This design was run with a modified .lib file in place of the original IHP SG13G2 PDK's. Gate delays, capacitances and power were changed (see the excerpt below), so these are not the results of the original IHP SG13G2. The PDK's .lef, .gds and wire RC files are unchanged.

$ cat src/rtl/branch_resolve_unit.sv
// branch_resolve_unit: resolution-side partner of the gshare predictor.
// Keeps an in-order queue of fetch-time predictions, checks each one
// against the EXE outcome and drives predictor training plus the
// redirect/flush on a mispredict.
// Optional build macro: BRU_PERF_CNT_EN adds perf_branches/perf_mispredicts.
//
// Handshake: IF pushes a prediction when fetch_valid=1 and queue_full=0
// (a push while full is dropped). EXE resolves the oldest entry with a
// single-cycle ex_valid pulse; there is no back-pressure toward EXE.
module branch_resolve_unit #(
  parameter int DEPTH        = 4,
  parameter int FLUSH_CYCLES = 2
) (
  input  logic        clk,
  input  logic        reset_n,
  input  logic        fetch_valid,
  input  logic [31:0] fetch_pc,
  input  logic        fetch_pred_taken,
  input  logic [31:0] fetch_pred_target,
  input  logic        ex_valid,
  input  logic        ex_taken,
  input  logic [31:0] ex_target,
  output logic        queue_full,
  output logic        update,
  output logic        actual_taken,
  output logic        mispredict,
  output logic        redirect_valid,
  output logic [31:0] redirect_pc,
  output logic        flush,
`ifdef BRU_PERF_CNT_EN
  output logic        order_err,
  output logic [31:0] perf_branches,
  output logic [31:0] perf_mispredicts
`else
  output logic        order_err
`endif
);

  localparam int PW  = $clog2(DEPTH);
  localparam int CW  = PW + 1;
  localparam int FCW = (FLUSH_CYCLES > 1) ? $clog2(FLUSH_CYCLES) : 1;

  typedef enum logic {RUN, FLUSH} state_t;

  state_t          state;
  logic [FCW-1:0]  flush_cnt;
  logic [PW-1:0]   wr_ptr;
  logic [PW-1:0]   rd_ptr;
  logic [CW-1:0]   count;

  logic [31:0]     pc_q   [DEPTH];
  logic            pt_q   [DEPTH];
  logic [31:0]     tgt_q  [DEPTH];

  logic [31:0]     head_pc;
  logic            head_pt;
  logic [31:0]     head_tgt;
  logic            in_run;
  logic            do_pop;
  logic            do_push;
  logic            miss;

  // Head-of-queue view and the push/pop/mispredict decisions for this cycle.
  always_comb begin
    head_pc    = pc_q[rd_ptr];
    head_pt    = pt_q[rd_ptr];
    head_tgt   = tgt_q[rd_ptr];
    queue_full = (count == CW'(DEPTH));
    in_run     = (state == RUN);
    do_pop     = in_run && ex_valid && (count != '0);
    miss       = do_pop && ((head_pt != ex_taken) ||
                            (head_pt && ex_taken && (head_tgt != ex_target)));
    // A push coinciding with a mispredict belongs to the wrong path.
    do_push    = in_run && fetch_valid && !queue_full && !miss;
  end

  // Prediction storage; contents are only meaningful below count.
  always_ff @(posedge clk) begin
    if (do_push) begin
      pc_q[wr_ptr]  <= fetch_pc;
      pt_q[wr_ptr]  <= fetch_pred_taken;
      tgt_q[wr_ptr] <= fetch_pred_target;
    end
  end

  // Queue pointers and occupancy; a mispredict empties the queue.
  always_ff @(posedge clk or negedge reset_n) begin
    if (!reset_n) begin
      wr_ptr <= '0;
      rd_ptr <= '0;
      count  <= '0;
    end else if (miss) begin
      wr_ptr <= '0;
      rd_ptr <= '0;
      count  <= '0;
    end else begin
      if (do_push) wr_ptr <= wr_ptr + PW'(1);
      if (do_pop)  rd_ptr <= rd_ptr + PW'(1);
      case ({do_push, do_pop})
        2'b10:   count <= count + CW'(1);
        2'b01:   count <= count - CW'(1);
        default: count <= count;
      endcase
    end
  end

  // Registered resolution results: training pulse and redirect.
  always_ff @(posedge clk or negedge reset_n) begin
    if (!reset_n) begin
      update         <= 1'b0;
      actual_taken   <= 1'b0;
      mispredict     <= 1'b0;
      redirect_valid <= 1'b0;
      redirect_pc    <= '0;
    end else begin
      update         <= do_pop;
      actual_taken   <= do_pop ? ex_taken : 1'b0;
      mispredict     <= miss;
      redirect_valid <= miss;
      if (miss) redirect_pc <= ex_taken ? ex_target : head_pc + 32'd4;
    end
  end

  // RUN/FLUSH sequencing; flush rises together with redirect_valid.
  always_ff @(posedge clk or negedge reset_n) begin
    if (!reset_n) begin
      state     <= RUN;
      flush_cnt <= '0;
      flush     <= 1'b0;
    end else begin
      case (state)
        RUN: begin
          if (miss) begin
            state     <= FLUSH;
            flush_cnt <= FCW'(FLUSH_CYCLES - 1);
            flush     <= 1'b1;
          end
        end
        FLUSH: begin
          if (flush_cnt == '0) begin
            state <= RUN;
            flush <= 1'b0;
          end else begin
            flush_cnt <= flush_cnt - FCW'(1);
          end
        end
        default: begin
          state <= RUN;
          flush <= 1'b0;
        end
      endcase
    end
  end

  // Sticky flag: EXE resolved a branch that was never recorded.
  always_ff @(posedge clk or negedge reset_n) begin
    if (!reset_n)                          order_err <= 1'b0;
    else if (in_run && ex_valid && count == '0) order_err <= 1'b1;
  end

`ifdef BRU_PERF_CNT_EN
  // Event counters driven by the registered pulses, wrapping at 2^32.
  always_ff @(posedge clk or negedge reset_n) begin
    if (!reset_n) begin
      perf_branches    <= '0;
      perf_mispredicts <= '0;
    end else begin
      if (update)     perf_branches    <= perf_branches + 32'd1;
      if (mispredict) perf_mispredicts <= perf_mispredicts + 32'd1;
    end
  end
`endif

endmodule

$ cat config.mk
export PLATFORM = ihp-sg13g2
export DESIGN_NAME = branch_resolve_unit
export DESIGN_NICKNAME = d
export VERILOG_FILES = /design/src/rtl/branch_resolve_unit.sv
export SDC_FILE = /design/constraint.sdc
export NUM_CORES = 1
export LEC_CHECK = 0
export BUFFER_PORTS_ARGS = -buffer_cell sg13g2_buf_1
export CORE_ASPECT_RATIO = 0.5
export CORE_MARGIN = 20
export CORE_UTILIZATION = 64
export CTS_CLUSTER_SIZE = 4
export DETAILED_ROUTE_END_ITERATION = 6
export LIB_FILES = /design/modified/sg13g2_stdcell_typ_1p20V_25C.lib
export PLACE_DENSITY_LB_ADDON = 0.12
export SLEW_MARGIN = 20
export SYNTH_ARGS = -nofsm -noshare
export SYNTH_HDL_FRONTEND = slang
export SYNTH_SLANG_ARGS = --single-unit
$ cat constraint.sdc
create_clock -name clk -period 2.74 [get_ports clk]
set_input_delay 0.548 -clock clk [delete_from_list [all_inputs] [get_ports clk]]
set_output_delay 0.548 -clock clk [all_outputs]
set_load 0.02 [all_outputs]
$ cat ihp-sg13g2_excerpts/config.mk
# Some lines of ihp-sg13g2/config.mk
# The design's config.mk overrides what is set with ?=.
export DONT_USE_CELLS += \
sg13g2_lgcp_1 \
sg13g2_sighold \
sg13g2_slgcp_1 \
sg13g2_dfrbp_2
export CORE_MARGIN ?= 17.5
export PLACE_DENSITY ?= 0.65
export MIN_ROUTING_LAYER    ?= Metal2
export MAX_ROUTING_LAYER    ?= Metal5
$ cat ihp-sg13g2_excerpts/tech.lef
# Some lines of ihp-sg13g2/lef/sg13g2_tech.lef
LAYER Metal2
  TYPE ROUTING ;
  DIRECTION VERTICAL ;
  PITCH 0.48 ;
  WIDTH 0.20 ;
END Metal2
LAYER Metal3
  TYPE ROUTING ;
  DIRECTION HORIZONTAL ;
  PITCH 0.42 ;
  WIDTH 0.20 ;
END Metal3
LAYER Metal4
  TYPE ROUTING ;
  DIRECTION VERTICAL ;
  PITCH 0.48 ;
  WIDTH 0.20 ;
END Metal4
LAYER Metal5
  TYPE ROUTING ;
  DIRECTION HORIZONTAL ;
  PITCH 0.42 ;
  WIDTH 0.20 ;
END Metal5
# Some lines of ihp-sg13g2/lef/sg13g2_stdcell.lef
SITE CoreSite
  CLASS CORE ;
  SIZE 0.48 BY 3.78 ;
END CoreSite
$ cat ihp-sg13g2_excerpts/setRC.tcl
# Some lines of ihp-sg13g2/setRC.tcl
# Resistance in kohm and capacitance in pF, per um of wire. Final timing uses extracted values instead.
set_layer_rc -layer Metal2 -resistance 2.53519E-03 -capacitance 1.69121E-04
set_layer_rc -layer Metal3 -resistance 1.54329E-03 -capacitance 1.82832E-04
set_layer_rc -layer Metal4 -resistance 6.31424E-04 -capacitance 1.66454E-04
set_layer_rc -layer Metal5 -resistance 6.84051E-04 -capacitance 8.57431E-05
set_wire_rc -signal -resistance 2.07259E-03 -capacitance 1.73072E-04
set_wire_rc -clock -resistance 2.48603E-03 -capacitance 1.44812E-04
$ cat ihp-sg13g2_excerpts/modified/cells.lib
/* modified .lib: these are not the original PDK's values */
/* Excerpt of the modified library that the flow read. It holds, for a selection of cell families,
   the type with the most total area after synthesis of the first run. It also covers part of the
   worst setup path after layout of the first run. Some of that path's arcs have their delay table,
   with only the index points near the path's slews and loads. Where several tables fit an arc's
   edges, the slowest sets its delay; tables that set no delay on this path are left out. The other
   tables are samples, cut to their first index points. Everything else is left out. */
/* /design/modified/sg13g2_stdcell_typ_1p20V_25C.lib (modified) */
library (sg13g2_stdcell_typ_1p20V_25C) {
  delay_model : table_lookup;
  capacitive_load_unit (1,pf);
  leakage_power_unit : "1pW";
  time_unit : "1ns";
  voltage_unit : "1V";
  input_threshold_pct_fall : 50;
  input_threshold_pct_rise : 50;
  nom_voltage : 1.2;
  output_threshold_pct_fall : 50;
  output_threshold_pct_rise : 50;
  slew_lower_threshold_pct_fall : 20;
  slew_lower_threshold_pct_rise : 20;
  slew_upper_threshold_pct_fall : 80;
  slew_upper_threshold_pct_rise : 80;
  power_lut_template (POWER_7x7ds1) {
    variable_1 : input_transition_time;
    variable_2 : total_output_net_capacitance;
  }
  lu_table_template (TIMING_DELAY_7x7ds1) {
    variable_1 : input_net_transition;
    variable_2 : total_output_net_capacitance;
  }
  power_lut_template (passive_POWER_7x1ds1) {
    variable_1 : input_transition_time;
  }
  cell (sg13g2_a21oi_1) {
    area : 9.072;
    cell_leakage_power : 59.528;
    pin (Y) {
      direction : "output";
      function : "!((A1*A2)+B1)";
      timing () {
        related_pin : "A1";
        timing_sense : negative_unate;
        timing_type : combinational;
        cell_rise (TIMING_DELAY_7x7ds1) {
          index_1 ("0.0186, 0.0966, 0.174");
          index_2 ("0.001, 0.0234, 0.039");
          values ( \
            "0.0572304, 0.218018, 0.327858", \
            "0.0886303, 0.257618, 0.367975", \
            "0.105819, 0.290911, 0.402673" \
          );
        }
      }
    }
    pin (A1) {
      direction : "input";
      capacitance : 0.00241114;
    }
    pin (A2) {
      direction : "input";
      capacitance : 0.00243959;
    }
    pin (B1) {
      direction : "input";
      capacitance : 0.00230263;
    }
  }
  cell (sg13g2_and4_1) {
    area : 14.5152;
    cell_leakage_power : 94.1836;
    pin (X) {
      direction : "output";
      function : "(A*B*C*D)";
      timing () {
        related_pin : "A";
        timing_sense : positive_unate;
        timing_type : combinational;
        cell_rise (TIMING_DELAY_7x7ds1) {
          index_1 ("0.0186, 0.0966, 0.174");
          index_2 ("0.001, 0.0234, 0.039");
          values ( \
            "0.143367, 0.247779, 0.305195", \
            "0.181264, 0.28654, 0.343854", \
            "0.212216, 0.318648, 0.376343" \
          );
        }
      }
    }
    pin (A) {
      direction : "input";
      capacitance : 0.0020617;
    }
    pin (B) {
      direction : "input";
      capacitance : 0.00217134;
    }
    pin (C) {
      direction : "input";
      capacitance : 0.00216734;
    }
    pin (D) {
      direction : "input";
      capacitance : 0.00217426;
    }
  }
  cell (sg13g2_buf_16) {
    area : 45.36;
    cell_leakage_power : 748.111;
    pin (X) {
      direction : "output";
      function : "A";
      internal_power () {
        related_pin : "A";
        rise_power (POWER_7x7ds1) {
          index_1 ("0.0186, 0.0966");
          index_2 ("0.001, 0.3744");
          values ( \
            "0.072515, 0.0806972", \
            "0.0713747, 0.0770539" \
          );
        }
      }
    }
    pin (A) {
      direction : "input";
      capacitance : 0.0129579;
    }
  }
  cell (sg13g2_buf_2) {
    area : 9.072;
    pin (X) {
      direction : "output";
      function : "A";
      timing () {
        related_pin : "A";
        timing_sense : positive_unate;
        timing_type : combinational;
        cell_fall (TIMING_DELAY_7x7ds1) {
          index_1 ("0.174, 0.3294");
          index_2 ("0.0468, 0.078");
          values ( \
            "0.176612, 0.210219", \
            "0.213101, 0.246653" \
          );
        }
      }
    }
    pin (A) {
      direction : "input";
      capacitance : 0.00199064;
    }
  }
  cell (sg13g2_dfrbpq_1) {
    area : 48.9888;
    cell_leakage_power : 280.784;
    pin (Q) {
      direction : "output";
      function : "IQ";
      timing () {
        related_pin : "CLK";
        timing_sense : non_unate;
        timing_type : rising_edge;
        cell_rise (TIMING_DELAY_7x7ds1) {
          index_1 ("0.0186, 0.0966");
          index_2 ("0.001, 0.0234");
          values ( \
            "0.203206, 0.288023", \
            "0.252048, 0.337613" \
          );
        }
      }
    }
    pin (CLK) {
      direction : "input";
      capacitance : 0.00285277;
      internal_power () {
        rise_power (passive_POWER_7x1ds1) {
          index_1 ("0.0186, 0.0966");
          values ( \
            "0.0141399, 0.0136454" \
          );
        }
      }
    }
    pin (D) {
      direction : "input";
      capacitance : 0.00146221;
    }
    pin (RESET_B) {
      direction : "input";
      capacitance : 0.00523926;
    }
    ff (IQ,IQN) {
      clear : "RESET_B'";
      clocked_on : "CLK";
      next_state : "D";
    }
  }
  cell (sg13g2_inv_1) {
    area : 5.4432;
    cell_leakage_power : 39.692;
    pin (Y) {
      direction : "output";
      function : "!(A)";
      timing () {
        related_pin : "A";
        timing_sense : negative_unate;
        timing_type : combinational;
        cell_rise (TIMING_DELAY_7x7ds1) {
          index_1 ("0.0186, 0.0966, 0.174");
          index_2 ("0.001, 0.0234");
          values ( \
            "0.0154235, 0.0636727", \
            "0.0298751, 0.0955342", \
            "0.0370945, 0.120773" \
          );
        }
      }
    }
    pin (A) {
      direction : "input";
      capacitance : 0.0028101;
    }
  }
  cell (sg13g2_mux2_1) {
    area : 18.144;
    cell_leakage_power : 105.926;
    pin (X) {
      direction : "output";
      function : "(!S*A0)+(S*A1)";
      timing () {
        related_pin : "S";
        timing_sense : negative_unate;
        timing_type : combinational;
        when : "(A0 * !A1)";
        cell_rise (TIMING_DELAY_7x7ds1) {
          index_1 ("0.174, 0.3294");
          index_2 ("0.001, 0.0234");
          values ( \
            "0.117005, 0.164836", \
            "0.137288, 0.185163" \
          );
        }
      }
      internal_power () {
        related_pin : "S";
        rise_power (POWER_7x7ds1) {
          index_1 ("0.0186, 0.0966");
          index_2 ("0.001, 0.0234");
          values ( \
            "0.0100752, 0.0104977", \
            "0.00997383, 0.0103749" \
          );
        }
      }
    }
    pin (A0) {
      direction : "input";
      capacitance : 0.00264152;
    }
    pin (A1) {
      direction : "input";
      capacitance : 0.00274038;
    }
    pin (S) {
      direction : "input";
      capacitance : 0.00479779;
    }
  }
  cell (sg13g2_nand2_1) {
    area : 7.2576;
    cell_leakage_power : 37.373;
    pin (Y) {
      direction : "output";
      function : "!(A*B)";
    }
    pin (A) {
      direction : "input";
      capacitance : 0.00225103;
    }
    pin (B) {
      direction : "input";
      capacitance : 0.00232293;
    }
  }
  cell (sg13g2_nand4_1) {
    area : 10.8864;
    pin (Y) {
      direction : "output";
      function : "!(A*B*C*D)";
      timing () {
        related_pin : "A";
        timing_sense : negative_unate;
        timing_type : combinational;
        cell_fall (TIMING_DELAY_7x7ds1) {
          index_1 ("0.174, 0.3294");
          index_2 ("0.001, 0.0234, 0.039");
          values ( \
            "0.0701751, 0.208894, 0.294273", \
            "0.0883648, 0.250349, 0.339975" \
          );
        }
      }
    }
    pin (A) {
      direction : "input";
      capacitance : 0.0022394;
    }
    pin (B) {
      direction : "input";
      capacitance : 0.00234807;
    }
    pin (C) {
      direction : "input";
      capacitance : 0.00236267;
    }
    pin (D) {
      direction : "input";
      capacitance : 0.00233949;
    }
  }
  cell (sg13g2_nor2_1) {
    area : 7.2576;
    cell_leakage_power : 59.7049;
    pin (Y) {
      direction : "output";
      function : "!(A+B)";
    }
    pin (A) {
      direction : "input";
      capacitance : 0.00307109;
    }
    pin (B) {
      direction : "input";
      capacitance : 0.00294825;
    }
  }
  cell (sg13g2_nor3_2) {
    area : 16.3296;
    pin (Y) {
      direction : "output";
      function : "!(A+B+C)";
      timing () {
        related_pin : "C";
        timing_sense : negative_unate;
        timing_type : combinational;
        cell_rise (TIMING_DELAY_7x7ds1) {
          index_1 ("0.0966, 0.174, 0.3294");
          index_2 ("0.001, 0.0468");
          values ( \
            "0.0931667, 0.379004", \
            "0.11228, 0.42002", \
            "0.13854, 0.499563" \
          );
        }
      }
    }
    pin (A) {
      direction : "input";
      capacitance : 0.00581729;
    }
    pin (B) {
      direction : "input";
      capacitance : 0.00580932;
    }
    pin (C) {
      direction : "input";
      capacitance : 0.00562757;
    }
  }
  cell (sg13g2_o21ai_1) {
    area : 9.072;
    cell_leakage_power : 74.7176;
    pin (Y) {
      direction : "output";
      function : "!((A1+A2)*B1)";
      timing () {
        related_pin : "A2";
        timing_sense : negative_unate;
        timing_type : combinational;
        cell_fall (TIMING_DELAY_7x7ds1) {
          index_1 ("0.0186, 0.0966");
          index_2 ("0.001, 0.0234");
          values ( \
            "0.0405021, 0.137683", \
            "0.0644426, 0.173803" \
          );
        }
      }
    }
    pin (A1) {
      direction : "input";
      capacitance : 0.00279839;
    }
    pin (A2) {
      direction : "input";
      capacitance : 0.0027727;
    }
    pin (B1) {
      direction : "input";
      capacitance : 0.00266399;
    }
  }
  cell (sg13g2_or3_1) {
    area : 12.7008;
    cell_leakage_power : 85.3461;
    pin (X) {
      direction : "output";
      function : "(A+B+C)";
      timing () {
        related_pin : "A";
        timing_sense : positive_unate;
        timing_type : combinational;
        cell_rise (TIMING_DELAY_7x7ds1) {
          index_1 ("0.0186, 0.0966, 0.174");
          index_2 ("0.001, 0.0234, 0.039");
          values ( \
            "0.0768221, 0.157314, 0.209329", \
            "0.125476, 0.206438, 0.258405", \
            "0.158554, 0.240816, 0.292738" \
          );
        }
      }
    }
    pin (A) {
      direction : "input";
      capacitance : 0.00238669;
    }
    pin (B) {
      direction : "input";
      capacitance : 0.00232542;
    }
    pin (C) {
      direction : "input";
      capacitance : 0.00221083;
    }
  }
  cell (sg13g2_tiehi) {
    area : 7.2576;
    cell_leakage_power : 31.3557;
    pin (L_HI) {
      direction : "output";
      function : "1";
    }
  }
  cell (sg13g2_xor2_1) {
    area : 14.5152;
    cell_leakage_power : 83.1677;
    pin (X) {
      direction : "output";
      function : "(A^B)";
      timing () {
        related_pin : "B";
        timing_sense : positive_unate;
        timing_type : combinational;
        when : "!A";
        cell_fall (TIMING_DELAY_7x7ds1) {
          index_1 ("0.0186, 0.0966, 0.174");
          index_2 ("0.001, 0.0234, 0.039");
          values ( \
            "0.0939188, 0.164576, 0.205398", \
            "0.130126, 0.202459, 0.24363", \
            "0.154782, 0.228935, 0.270599" \
          );
        }
      }
    }
    pin (A) {
      direction : "input";
      capacitance : 0.00557291;
    }
    pin (B) {
      direction : "input";
      capacitance : 0.00498154;
    }
  }
}
(results with the modified .lib)
# == The excerpt's cells in the synthesized netlist of the first run ==
# synth_cells_by_type
lib_cell,n,total_area_um2
dfrbpq_1,306,14990.6
mux2_1,328,5951.2
buf_16,28,1270.1
xor2_1,32,464.5
nand2_1,48,348.4
o21ai_1,36,326.6
nor2_1,30,217.7
buf_2,13,117.9
and4_1,8,116.1
inv_1,21,114.3
a21oi_1,12,108.9
nand4_1,6,65.3
or3_1,2,25.4
nor3_2,1,16.3
tiehi,1,7.3
types not in the excerpt (18),187,3536.0
total,1059,27676.6

# == Slew, load and delay along the final worst setup path of the first run ==
# Extracted parasitics: loads include the wires, and delays are computed at the effective capacitance, not at the whole load.
# layout_path_start
path_kind,flip-flop to flip-flop
launch_clk_at_ns,0.2668
# layout_arcs
lib_cell,pins,edge_in_out,input_wire_delay_ns,in_slew_ns,fanout,load_pF,cell_delay_ns,t_out_ns
dfrbpq_1,CLK -> Q,rise -> rise,0.0000,0.0199,4,0.0164,0.2624,0.5292
buf_2,A -> X,rise -> rise,0.0002,0.0972,8,0.1036,0.2289,0.7583
buf_2,A -> X,rise -> rise,0.0020,0.2054,7,0.0387,0.1755,0.9358
mux4_1,S0 -> X,rise -> fall,0.0006,0.0865,1,0.0060,0.1706,1.1070
xor2_1,B -> X,fall -> fall,0.0000,0.0318,1,0.0251,0.1751,1.2822
nor4_2,B -> Y,fall -> rise,0.0009,0.1862,1,0.0224,0.3776,1.6607
nand4_1,A -> Y,rise -> fall,0.0006,0.3268,1,0.0070,0.1316,1.7930
nor3_2,C -> Y,fall -> rise,0.0001,0.1060,1,0.0038,0.1133,1.9064
buf_2,A -> X,rise -> rise,0.0000,0.0989,6,0.0279,0.1290,2.0354
o21ai_1,A2 -> Y,rise -> fall,0.0007,0.0644,3,0.0195,0.1407,2.1767
buf_2,A -> X,fall -> fall,0.0004,0.1766,8,0.0684,0.1990,2.3761
buf_1,A -> X,fall -> fall,0.0032,0.1088,7,0.0602,0.2154,2.5947
mux2_1,S -> X,fall -> rise,0.0012,0.1808,1,0.0043,0.1249,2.7207
# layout_capture
t_arrival_ns,2.7208
t_required_ns,2.8543
path_slack_ns,0.1335

(results with the modified .lib)
==> results_dict.tcl, run 1 <==
set metrics [dict create \
    cts_buffers 94 \
    metal4_usage 0.00184 \
    cts_root_buffer "buf_16" \
    slew_violations 0 \
    synth_area_mm2 0.0277 \
    vias 9874 \
    cp_data_arrival_time_ns 2.72 \
    p_leak_nw 444 \
    netlist.area_leader.share 0.542 \
    total_power_mw 25.1 \
    tightestPinTransition_ns 0.368 \
    setup-tns-final_ns 0 \
    routedWlPerCell_um 35.5 \
    place.gp.congestion 0.516 \
    crit_type "reg2reg" \
    use_metal2 0.299 \
    drc 0 \
    dpl.hpwl_um 42300 \
    cp-start-kind "register" \
    syn_avg_cell_area_um2 26.1 \
    ctsHoldBuffers 0 \
    cts_sinks 306 \
    grt_setup_unrepaired "false" \
    grtUsageTotal 0.119 \
    grt_max_degree 17 \
    area_growth_pct 23.0 \
    hp-class "reg2reg" \
    hold_violations 0 \
    core-area_mm2 0.0422 \
    viasPerCell 6.19 \
    insertion_delay_ns 0.27 \
    synth_cell_types 33 \
    drive_above_1_share 0.0816 \
    worstPathRequired_ns 2.85 \
    fmax_mhz 384 \
    drt_iter0_drc 594 \
    n_antenna_cell 0 \
    post-route-period-util 0.951 \
    stdcell_count 1594 \
    critPathMaxStageDelay_ns 0.38 \
    dr.pass1.iters 4 \
    cp_num_buf_inv 5 \
    worst_path_max_delay_cell "nor4_2" \
    finalCriticalPeriod_ns 2.61 \
    wl_um 56600 \
    grt_pass1_vias 10701 \
    htreeDepth 4 \
    power_density_mw_per_mm2 737 \
    tap_cells 0 \
    max-vdd-ir-drop_mv 10.4 \
    fanout_violations 1 \
    synthFlopType "dfrbpq_1" \
    crit_fanout 8 \
    synth_area_leader_cell "dfrbpq_1" \
    synth_top_cells_by_area "dfrbpq_1 54%, mux2_1 22%, mux4_1 7.0%" \
    die_area_mm2 0.0625 \
    antenna_found_initial 0 \
    die-height_um 187 \
    io_pins 141 \
    die_w_um 334 \
    synthCells 1059 \
    yosys_warnings 1 \
    grt_use_metal3 0.189 \
    cts_tree "done" \
    cp_cell_sequence "buf_2 -> buf_2 -> mux4_1 -> xor2_1 -> nor4_2 -> nand4_1 -> nor3_2 -> buf_2 -> o21ai_1 -> buf_2 -> buf_1 -> mux2_1" \
    critPathTopFamily "buffers and inverters" \
    rows 38 \
    grt_first_pass_wirelength_um 84500 \
    clk_path_buf_depth 3 \
    slew-limit-headroom 0.853 \
    clkTransAtPathRegs_ns 0.02 \
    start_util 0.656 \
    final_nets 1694 \
    yosysSeqAreaShare 0.542 \
    violations "max-fanout violations" \
    status "finished with violations" \
    endpoint_kind "register" \
    grt.busiest_layer "Metal2" \
    setup_viol 0 \
    clock-skew-final_ns 0.00958 \
    cp_common_cell "buf_2" \
    dp_cells 1495 \
    portBuffers 140 \
    antenna_left 0 \
    synth-seq-cells 306 \
    gr-total-overflow 0 \
    max_cap_violations 0 \
]
## logic make-up (layout without fill, tap and decap cells)
family / after synthesis / count (layout) / synth area share
simple gates: 162 / 162 / 0.0532
flops: 306 / 306 / 0.542
buf+inv: 98 / 374 / 0.0711
compound gates: 59 / 59 / 0.0202
other cells: 1 / 260 / 0.000262
xor+xnor: 54 / 54 / 0.0283
mux: 379 / 379 / 0.285
## stage by stage
step / setup slack [ns] / utilization / hold slack, ns / cell area, um2
after floorplan: 0.806 / - / 0.323 / 29600
after global placement: -0.0354 / 0.701 / 0.332 / 29600
after detailed placement: -0.0869 / 0.701 / 0.332 / 29600
after CTS: 0.0874 / 0.806 / 0.341 / 34000
after global routing: 0.00469 / 0.807 / 0.345 / 34000
final: 0.133 / 0.807 / 0.337 / 34000
## worst paths after layout
path	start	to	slack [ns]	cells after the start
max	rd_ptr[0]	pc_q[2][20]	0.13	12
max in group asynchronous	reset_n	wr_ptr[1]	1.55	3
min	redirect_pc[0]	redirect_pc[0]	0.34	1
min reg2reg	redirect_pc[0]	redirect_pc[0]	0.34	1
min in group asynchronous	reset_n	redirect_pc[1]	0.62	1
max reg2reg	rd_ptr[0]	pc_q[2][20]	0.13	12
## layout by cell type, fill, tap and decap left out, types with 10 or more instances in the layout
master | synthesis | layout
dfrbpq_1 | 306 | 306
buf_1 | 18 | 230
buf_2 | 13 | 25
nor3_1 | 13 | 13
mux4_1 | 51 | 51
o21ai_1 | 36 | 36
a21oi_1 | 12 | 12
mux2_1 | 328 | 328
nor2b_1 | 10 | 10
nand2_1 | 48 | 48
tiehi | 1 | 260
buf_16 | 28 | 97
inv_1 | 21 | 21
xor2_1 | 32 | 32
nor2_1 | 30 | 30
xnor2_1 | 22 | 22
nor4_1 | 12 | 10
nand3_1 | 10 | 10
## synthesized netlist by cell type, drive strengths merged (12+ instances only)
cell      n
a21oi    12
buf      77
dfrbpq  306
inv      21
mux2    328
mux4     51
nand2    48
nor2     30
nor3     14
nor4     15
o21ai    36
xnor2    22
xor2     32
## per-layer routing
metal | vias to the layer above | wire length [um]
Metal5 | - | 0
Metal4 | 0 | 1600
Metal3 | 263 | 25000
Metal2 | 4676 | 30000
Metal1 | 4935 | -
## cell type report
type	count	area [um2]
repair buffers	255	1900
flip-flops and latches	306	15000
clock buffers	97	4400
tie cells	260	1890
inverters	21	114
clock inverters	1	7.26
multi-input cells	654	10700
fillers	1377	8160
## sequential cells by signal (all words and copies together), names as in the netlist
register	flops
pc_q	128
tgt_q	128
actual_taken	1
flush_cnt	1
state	1
update	1
redirect_valid	1
redirect_pc	32
count	3
flush	1
wr_ptr	2
pt_q	4
rd_ptr	2
order_err	1
## what timing repair did
item                                    4_1_cts  5_1_grt
pin swaps                                     0        1
setup buffers                                 0        1
gates resized for setup                       1        4
endpoints found under the setup margin      105      143
## power by group
part	internal, mW	switching [mW]	total (mW)
sequential	11.7	0.853	12.5
clock	5.07	1.66	6.73
combinational	3.40	2.43	5.83
Note: power is estimated with default switching activity, not from simulation.
==> inputs of run 2 (changes only) <==
--- a/config.mk
+++ b/config.mk
@@ -6,6 +6,7 @@
 export NUM_CORES = 1
 export LEC_CHECK = 0
 export BUFFER_PORTS_ARGS = -buffer_cell sg13g2_buf_1
+export CAP_MARGIN = 20
 export CORE_ASPECT_RATIO = 0.5
 export CORE_MARGIN = 20
 export CORE_UTILIZATION = 64
@@ -13,6 +14,7 @@
 export DETAILED_ROUTE_END_ITERATION = 6
 export LIB_FILES = /design/modified/sg13g2_stdcell_typ_1p20V_25C.lib
 export PLACE_DENSITY_LB_ADDON = 0.12
+export SETUP_SLACK_MARGIN = 0.15
 export SLEW_MARGIN = 20
 export SYNTH_ARGS = -nofsm -noshare
 export SYNTH_HDL_FRONTEND = slang
(results with the modified .lib)
==> run 2 against run 1 <==
  * The flow still finishes with violations (max-fanout violations)
  * Register-to-register slack improved by 0.14 ns
  * Cell count rose by 0.13%
  * Utilization rose by 0.15 points
==> results_dict.tcl, run 2 (synthesized netlist as in run 1, its figures left out) <==
set metrics [dict create \
    status "finished with violations" \
    violations "max-fanout violations" \
    ctsHoldBuffers 0 \
    hp-class "reg2reg" \
    routedWlPerCell_um 35.5 \
    drive_above_1_share 0.0890 \
    viasPerCell 6.17 \
    setup_slack_ns 0.276 \
    pre_cts_ws_ns -0.0869 \
    tap_cells 0 \
    portBuffers 140 \
    io_pins 141 \
    dr.pass1.iters 5 \
    power_density_mw_per_mm2 736 \
    wl_um 56600 \
    cts_sinks 306 \
    tightestPinTransition_ns 0.375 \
    max_cap_violations 0 \
    grt_setup_unrepaired "false" \
    rows 38 \
    die-height_um 187 \
    final_cell_mix "328 x mux2_1, 306 x dfrbpq_1, 260 x tiehi, 221 x buf_1, 97 x buf_16" \
    die_w_um 334 \
    start_util 0.656 \
    gr-total-overflow 0 \
    post-route-period-util 0.899 \
    crit_type "reg2reg" \
    clkTransAtPathRegs_ns 0.02 \
    finalCriticalPeriod_ns 2.46 \
    n_antenna_cell 0 \
    worstPathRequired_ns 2.85 \
    antenna_found_initial 0 \
    final_common_cell "mux2_1" \
    p_leak_nw 443 \
    cts_buffers 94 \
    slew_violations 0 \
    core-area_mm2 0.0422 \
    grt_pass1_vias 10711 \
    grt_first_pass_wirelength_um 84500 \
    crit_fanout 8 \
    cp-start-kind "register" \
    area_growth_pct 23.2 \
    cp_data_arrival_time_ns 2.58 \
    clk_path_buf_depth 3 \
    grtUsageTotal 0.119 \
    setup-tns-final_ns 0 \
    insertion_delay_ns 0.27 \
    vias 9842 \
    slew-limit-headroom 0.851 \
    setup_viol 0 \
    hold_violations 0 \
    htreeDepth 4 \
    grt_max_degree 17 \
    hold_depth 1 \
    antenna_left 0 \
    place.gp.congestion 0.516 \
    max-vdd-ir-drop_mv 10.4 \
    fanout_violations 1 \
    final_nets 1696 \
    clock-skew-final_ns 0.00778 \
    reg.largest.list "pc_q (128), tgt_q (128), redirect_pc (32)" \
    utilization 0.808 \
    endpoint_kind "register" \
    die_area_mm2 0.0625 \
    cts_tree "done" \
    reg2regPathDepth 13 \
    drc 0 \
    cts_root_buffer "buf_16" \
    drt_iter0_drc 556 \
    dpl.hpwl_um 42300 \
    fmax_mhz 406 \
]
## run 2: changes by cell type in the layout (fill, tap and decap cells not counted)
cell	previous run	this run
and2_1	7	6
and2_2	0	1
buf_1	230	221
buf_2	25	33
buf_4	0	2
buf_8	0	1
## run 2: path summary, 6_finish.rpt
check | startpoint | end | slack [ns]
worst max-delay path | rd_ptr[0] | pc_q[0][28] | 0.28
worst min-delay path | redirect_pc[0] | redirect_pc[0] | 0.34
worst max register to register | rd_ptr[0] | pc_q[0][28] | 0.28
worst min register to register | redirect_pc[0] | redirect_pc[0] | 0.34
max in group asynchronous | reset_n | wr_ptr[1] | 1.55
min in group asynchronous | reset_n | redirect_pc[1] | 0.61
## run 2: power by group
| group | switching (mW) | internal [mW] | total, mW |
|---|---|---|---|
| combinational | 2.42 | 3.42 | 5.83 |
| clock | 1.66 | 5.07 | 6.73 |
| sequential | 0.853 | 11.7 | 12.5 |
## run 2: routing by layer
metal | global-route usage | wire [um] | vias up
Metal5 | 0 | 24 | -
Metal2 | 0.299 | 30000 | 4628
Metal1 | - | - | 4935
Metal3 | 0.189 | 25000 | 275
Metal4 | 0.00198 | 1650 | 4
## run 2: what timing repair did
item,CTS,global route
resized for setup,1,19
gates cloned,0,0
setup buffers,0,3
setup endpoints to repair,265,247
pin swaps,2,3
## run 2: layout make-up
class | instances | area (um2)
flip-flops and latches | 306 | 15000
tie cells | 260 | 1890
clock buffers | 97 | 4400
clock inverters | 1 | 7.26
fillers | 1366 | 8100
repair buffers | 257 | 1960
inverters | 21 | 114
multi-input cells | 654 | 10700
## run 2: worst max-delay path: stages, from the launching register on
cell and delay, ns:
dfrbpq_1 0.30, buf_8 0.14, buf_2 0.13, mux4_1 0.17, xor2_1 0.18, nor4_2 0.36
nand4_1 0.13, nor3_2 0.14, buf_2 0.13, o21ai_1 0.08, buf_2 0.15, buf_2 0.14
buf_2 0.14, mux2_1 0.11
## run 2: per-stage QoR
| stage | hold slack [ns] | power (mW) | cells | area, um2 |
|---|---|---|---|---|
| final | 0.337 | 25.1 | 1596 | 34100 |
| after global routing | 0.345 | 25.8 | 1596 | 34100 |
| after CTS | 0.341 | 25.0 | 1593 | 34000 |
| after detailed placement | 0.332 | 18.2 | 1495 | 29600 |
| after global placement | 0.332 | 18.0 | 1495 | 29600 |
| after floorplan | 0.323 | 17.1 | 1318 | 29600 |
==> inputs of run 3 (changes only) <==
--- a/config.mk
+++ b/config.mk
@@ -7,11 +7,14 @@
 export LEC_CHECK = 0
 export BUFFER_PORTS_ARGS = -buffer_cell sg13g2_buf_1
 export CAP_MARGIN = 20
+export CELL_PAD_IN_SITES_DETAIL_PLACEMENT = 1
+export CELL_PAD_IN_SITES_GLOBAL_PLACEMENT = 2
 export CORE_ASPECT_RATIO = 0.5
 export CORE_MARGIN = 20
-export CORE_UTILIZATION = 64
+export CORE_UTILIZATION = 49
 export CTS_CLUSTER_SIZE = 4
 export DETAILED_ROUTE_END_ITERATION = 6
+export GPL_TIMING_DRIVEN = 0
 export LIB_FILES = /design/modified/sg13g2_stdcell_typ_1p20V_25C.lib
 export PLACE_DENSITY_LB_ADDON = 0.12
 export SETUP_SLACK_MARGIN = 0.15
(results with the modified .lib)
==> run 3 against run 2 <==
  * The flow still finishes with violations (max-fanout violations)
  * Global-route usage fell by 0.87 points
  * Clock skew grew 0.0028 ns
  * Power is 5.9% higher
  * Sequential share of layout area is 3.4 points lower
  * Via count increased by 3.2%
  * Largest power group unchanged
  * Highest routed layer unchanged
==> results_dict.tcl, run 3 (synthesized netlist as in run 1, its figures left out) <==
set metrics [dict create \
    status "finished with violations" \
    violations "max-fanout violations" \
    viasPerCell 6.12 \
    endpoint_kind "register" \
    finalCriticalPeriod_ns 2.49 \
    utilization 0.678 \
    max_cap_violations 0 \
    slew-limit-headroom 0.818 \
    min_from "redirect_pc[29]" \
    routedWlPerCell_um 40.6 \
    r2r_slack_ns 0.25 \
    drt_iter0_drc 387 \
    htreeDepth 4 \
    setup_viol 0 \
    worstPathRequired_ns 2.86 \
    cts_buffers 94 \
    fmax_mhz 401 \
    grt_pass1_vias 11134 \
    hold_ws_ns 0.338 \
    dr_wl_metal4_um 1170 \
    gr-total-overflow 0 \
    r2r_end "tgt_q[0][15]" \
    dr.pass1.iters 4 \
    cp_data_arrival_time_ns 2.61 \
    place.gp.congestion 0.474 \
    hold_violations 0 \
    hold_depth 1 \
    grt_max_degree 17 \
    insertion_delay_ns 0.28 \
    area_growth_pct 33.7 \
    post-route-period-util 0.910 \
    antenna_left 0 \
    cts_sinks 306 \
    portBuffers 138 \
    dpl.hpwl_um 50900 \
    max-vdd-ir-drop_mv 8.15 \
    cts_tree "done" \
    wl_um 67400 \
    final_cell_mix "328 x mux2_1, 305 x dfrbpq_1, 260 x tiehi, 208 x buf_1, 148 x buf_16" \
    grt_setup_unrepaired "false" \
    antenna_found_initial 0 \
    metal2Wirelength_um 35500 \
    slew_violations 0 \
    stdcell_count 1659 \
    tap_cells 0 \
    vias 10153 \
    die_w_um 376 \
    tightestPinTransition_ns 0.455 \
    crit_type "reg2reg" \
    dr_wl_metal3_um 30200 \
    dp_cells 1520 \
    drc 0 \
    final_common_cell "mux2_1" \
    io_pins 141 \
    n_antenna_cell 0 \
    hp-class "reg2reg" \
    grt_first_pass_wirelength_um 95200 \
    clk_path_buf_depth 3 \
    rows 43 \
    clkTransAtPathRegs_ns 0.02 \
    fanout_violations 1 \
    setup_slack_ns 0.247 \
    total_power_mw 26.6 \
    final_nets 1759 \
    cp-start-kind "register" \
    core-area_mm2 0.0545 \
    pre_cts_ws_ns -1.84 \
    drive_above_1_share 0.133 \
    holdPathEnd "redirect_pc[29]" \
    die_area_mm2 0.0783 \
    cts_root_buffer "buf_16" \
    p_leak_nw 697 \
    r2r_start "rd_ptr[1]" \
    clock-skew-final_ns 0.0105 \
    n_fill_cell 2831 \
    reg.largest.list "pc_q (128), tgt_q (128), redirect_pc (32)" \
    start_util 0.508 \
    power_density_mw_per_mm2 718 \
    die-height_um 208 \
    reg2regPathDepth 19 \
    grtUsageTotal 0.110 \
    crit_fanout 8 \
]
==> run 3: changes by cell type in the layout (fill, tap and decap cells not counted), sizes merged <==
cell / before / now
buf: 354 / 417
==> run 3: worst max path at each step <==
stage | from | endpoint | slack (ns)
finish | rd_ptr[1] | tgt_q[0][15] | 0.25
global route | rd_ptr[0] | redirect_pc[31] | 0.12
CTS | rd_ptr[0] | tgt_q[2][5] | 0.15
detailed placement | rd_ptr[1] | tgt_q[2][5] | -1.84
global placement | ex_target[14] | tgt_q[2][3] | 0.13
floorplan | ex_target[8] | tgt_q[2][1] | 0.81
==> run 3: report_power, final <==
part,internal [mW],switching [mW]
sequential,11.7,0.773
clock,5.07,1.70
combinational,4.43,2.93
total,21.2,5.40
==> run 3: critical path, cell delays in order (launching register included) <==
cell and delay, ns:
dfrbpq_2 0.24, buf_16 0.07, buf_16 0.07, buf_16 0.06, buf_4 0.13, mux2_1 0.14, xor2_1 0.15, nor4_2 0.22
a22oi_1 0.11, or3_1 0.21, nor3_2 0.15, buf_8 0.11, buf_8 0.07, o21ai_1 0.05, buf_2 0.10, buf_16 0.08
buf_16 0.08, buf_16 0.07, buf_4 0.11, mux2_1 0.11
==> run 3: final cells by class <==
type,instances,area [um2],area share
inverter,21,114,0.00309
multi-input combinational,654,10800,0.291
tie,260,1890,0.0510
sequential,306,15000,0.405
clock inverter,1,7.26,0.000196
timing repair buffer,243,2780,0.0752
buffer,77,2040,0.0551
clock buffer,97,4400,0.119
==> run 3: per-stage QoR <==
step                instance area (um2)  TNS [ns]
global route                      37000         0
finish                            37000         0
detailed placement                31000   -450.39
floorplan                         29600         0
CTS                               36200         0
global placement                  30600         0
==> run 3: layer usage <==
layer   up-vias  GRT usage  share of wire
Metal1     5087          -              -
Metal2     4890      0.263           0.53
Metal3      168      0.183           0.45
Metal4        8   0.000610          0.017
Metal5        -    0.00353         0.0084
==> run 3: what timing repair did <==
action                     CTS  global route
setup endpoints to repair  303           201
hold buffers                 0             0
gates resized for setup    119            42
pin swaps                   11            16
setup buffers                6            35
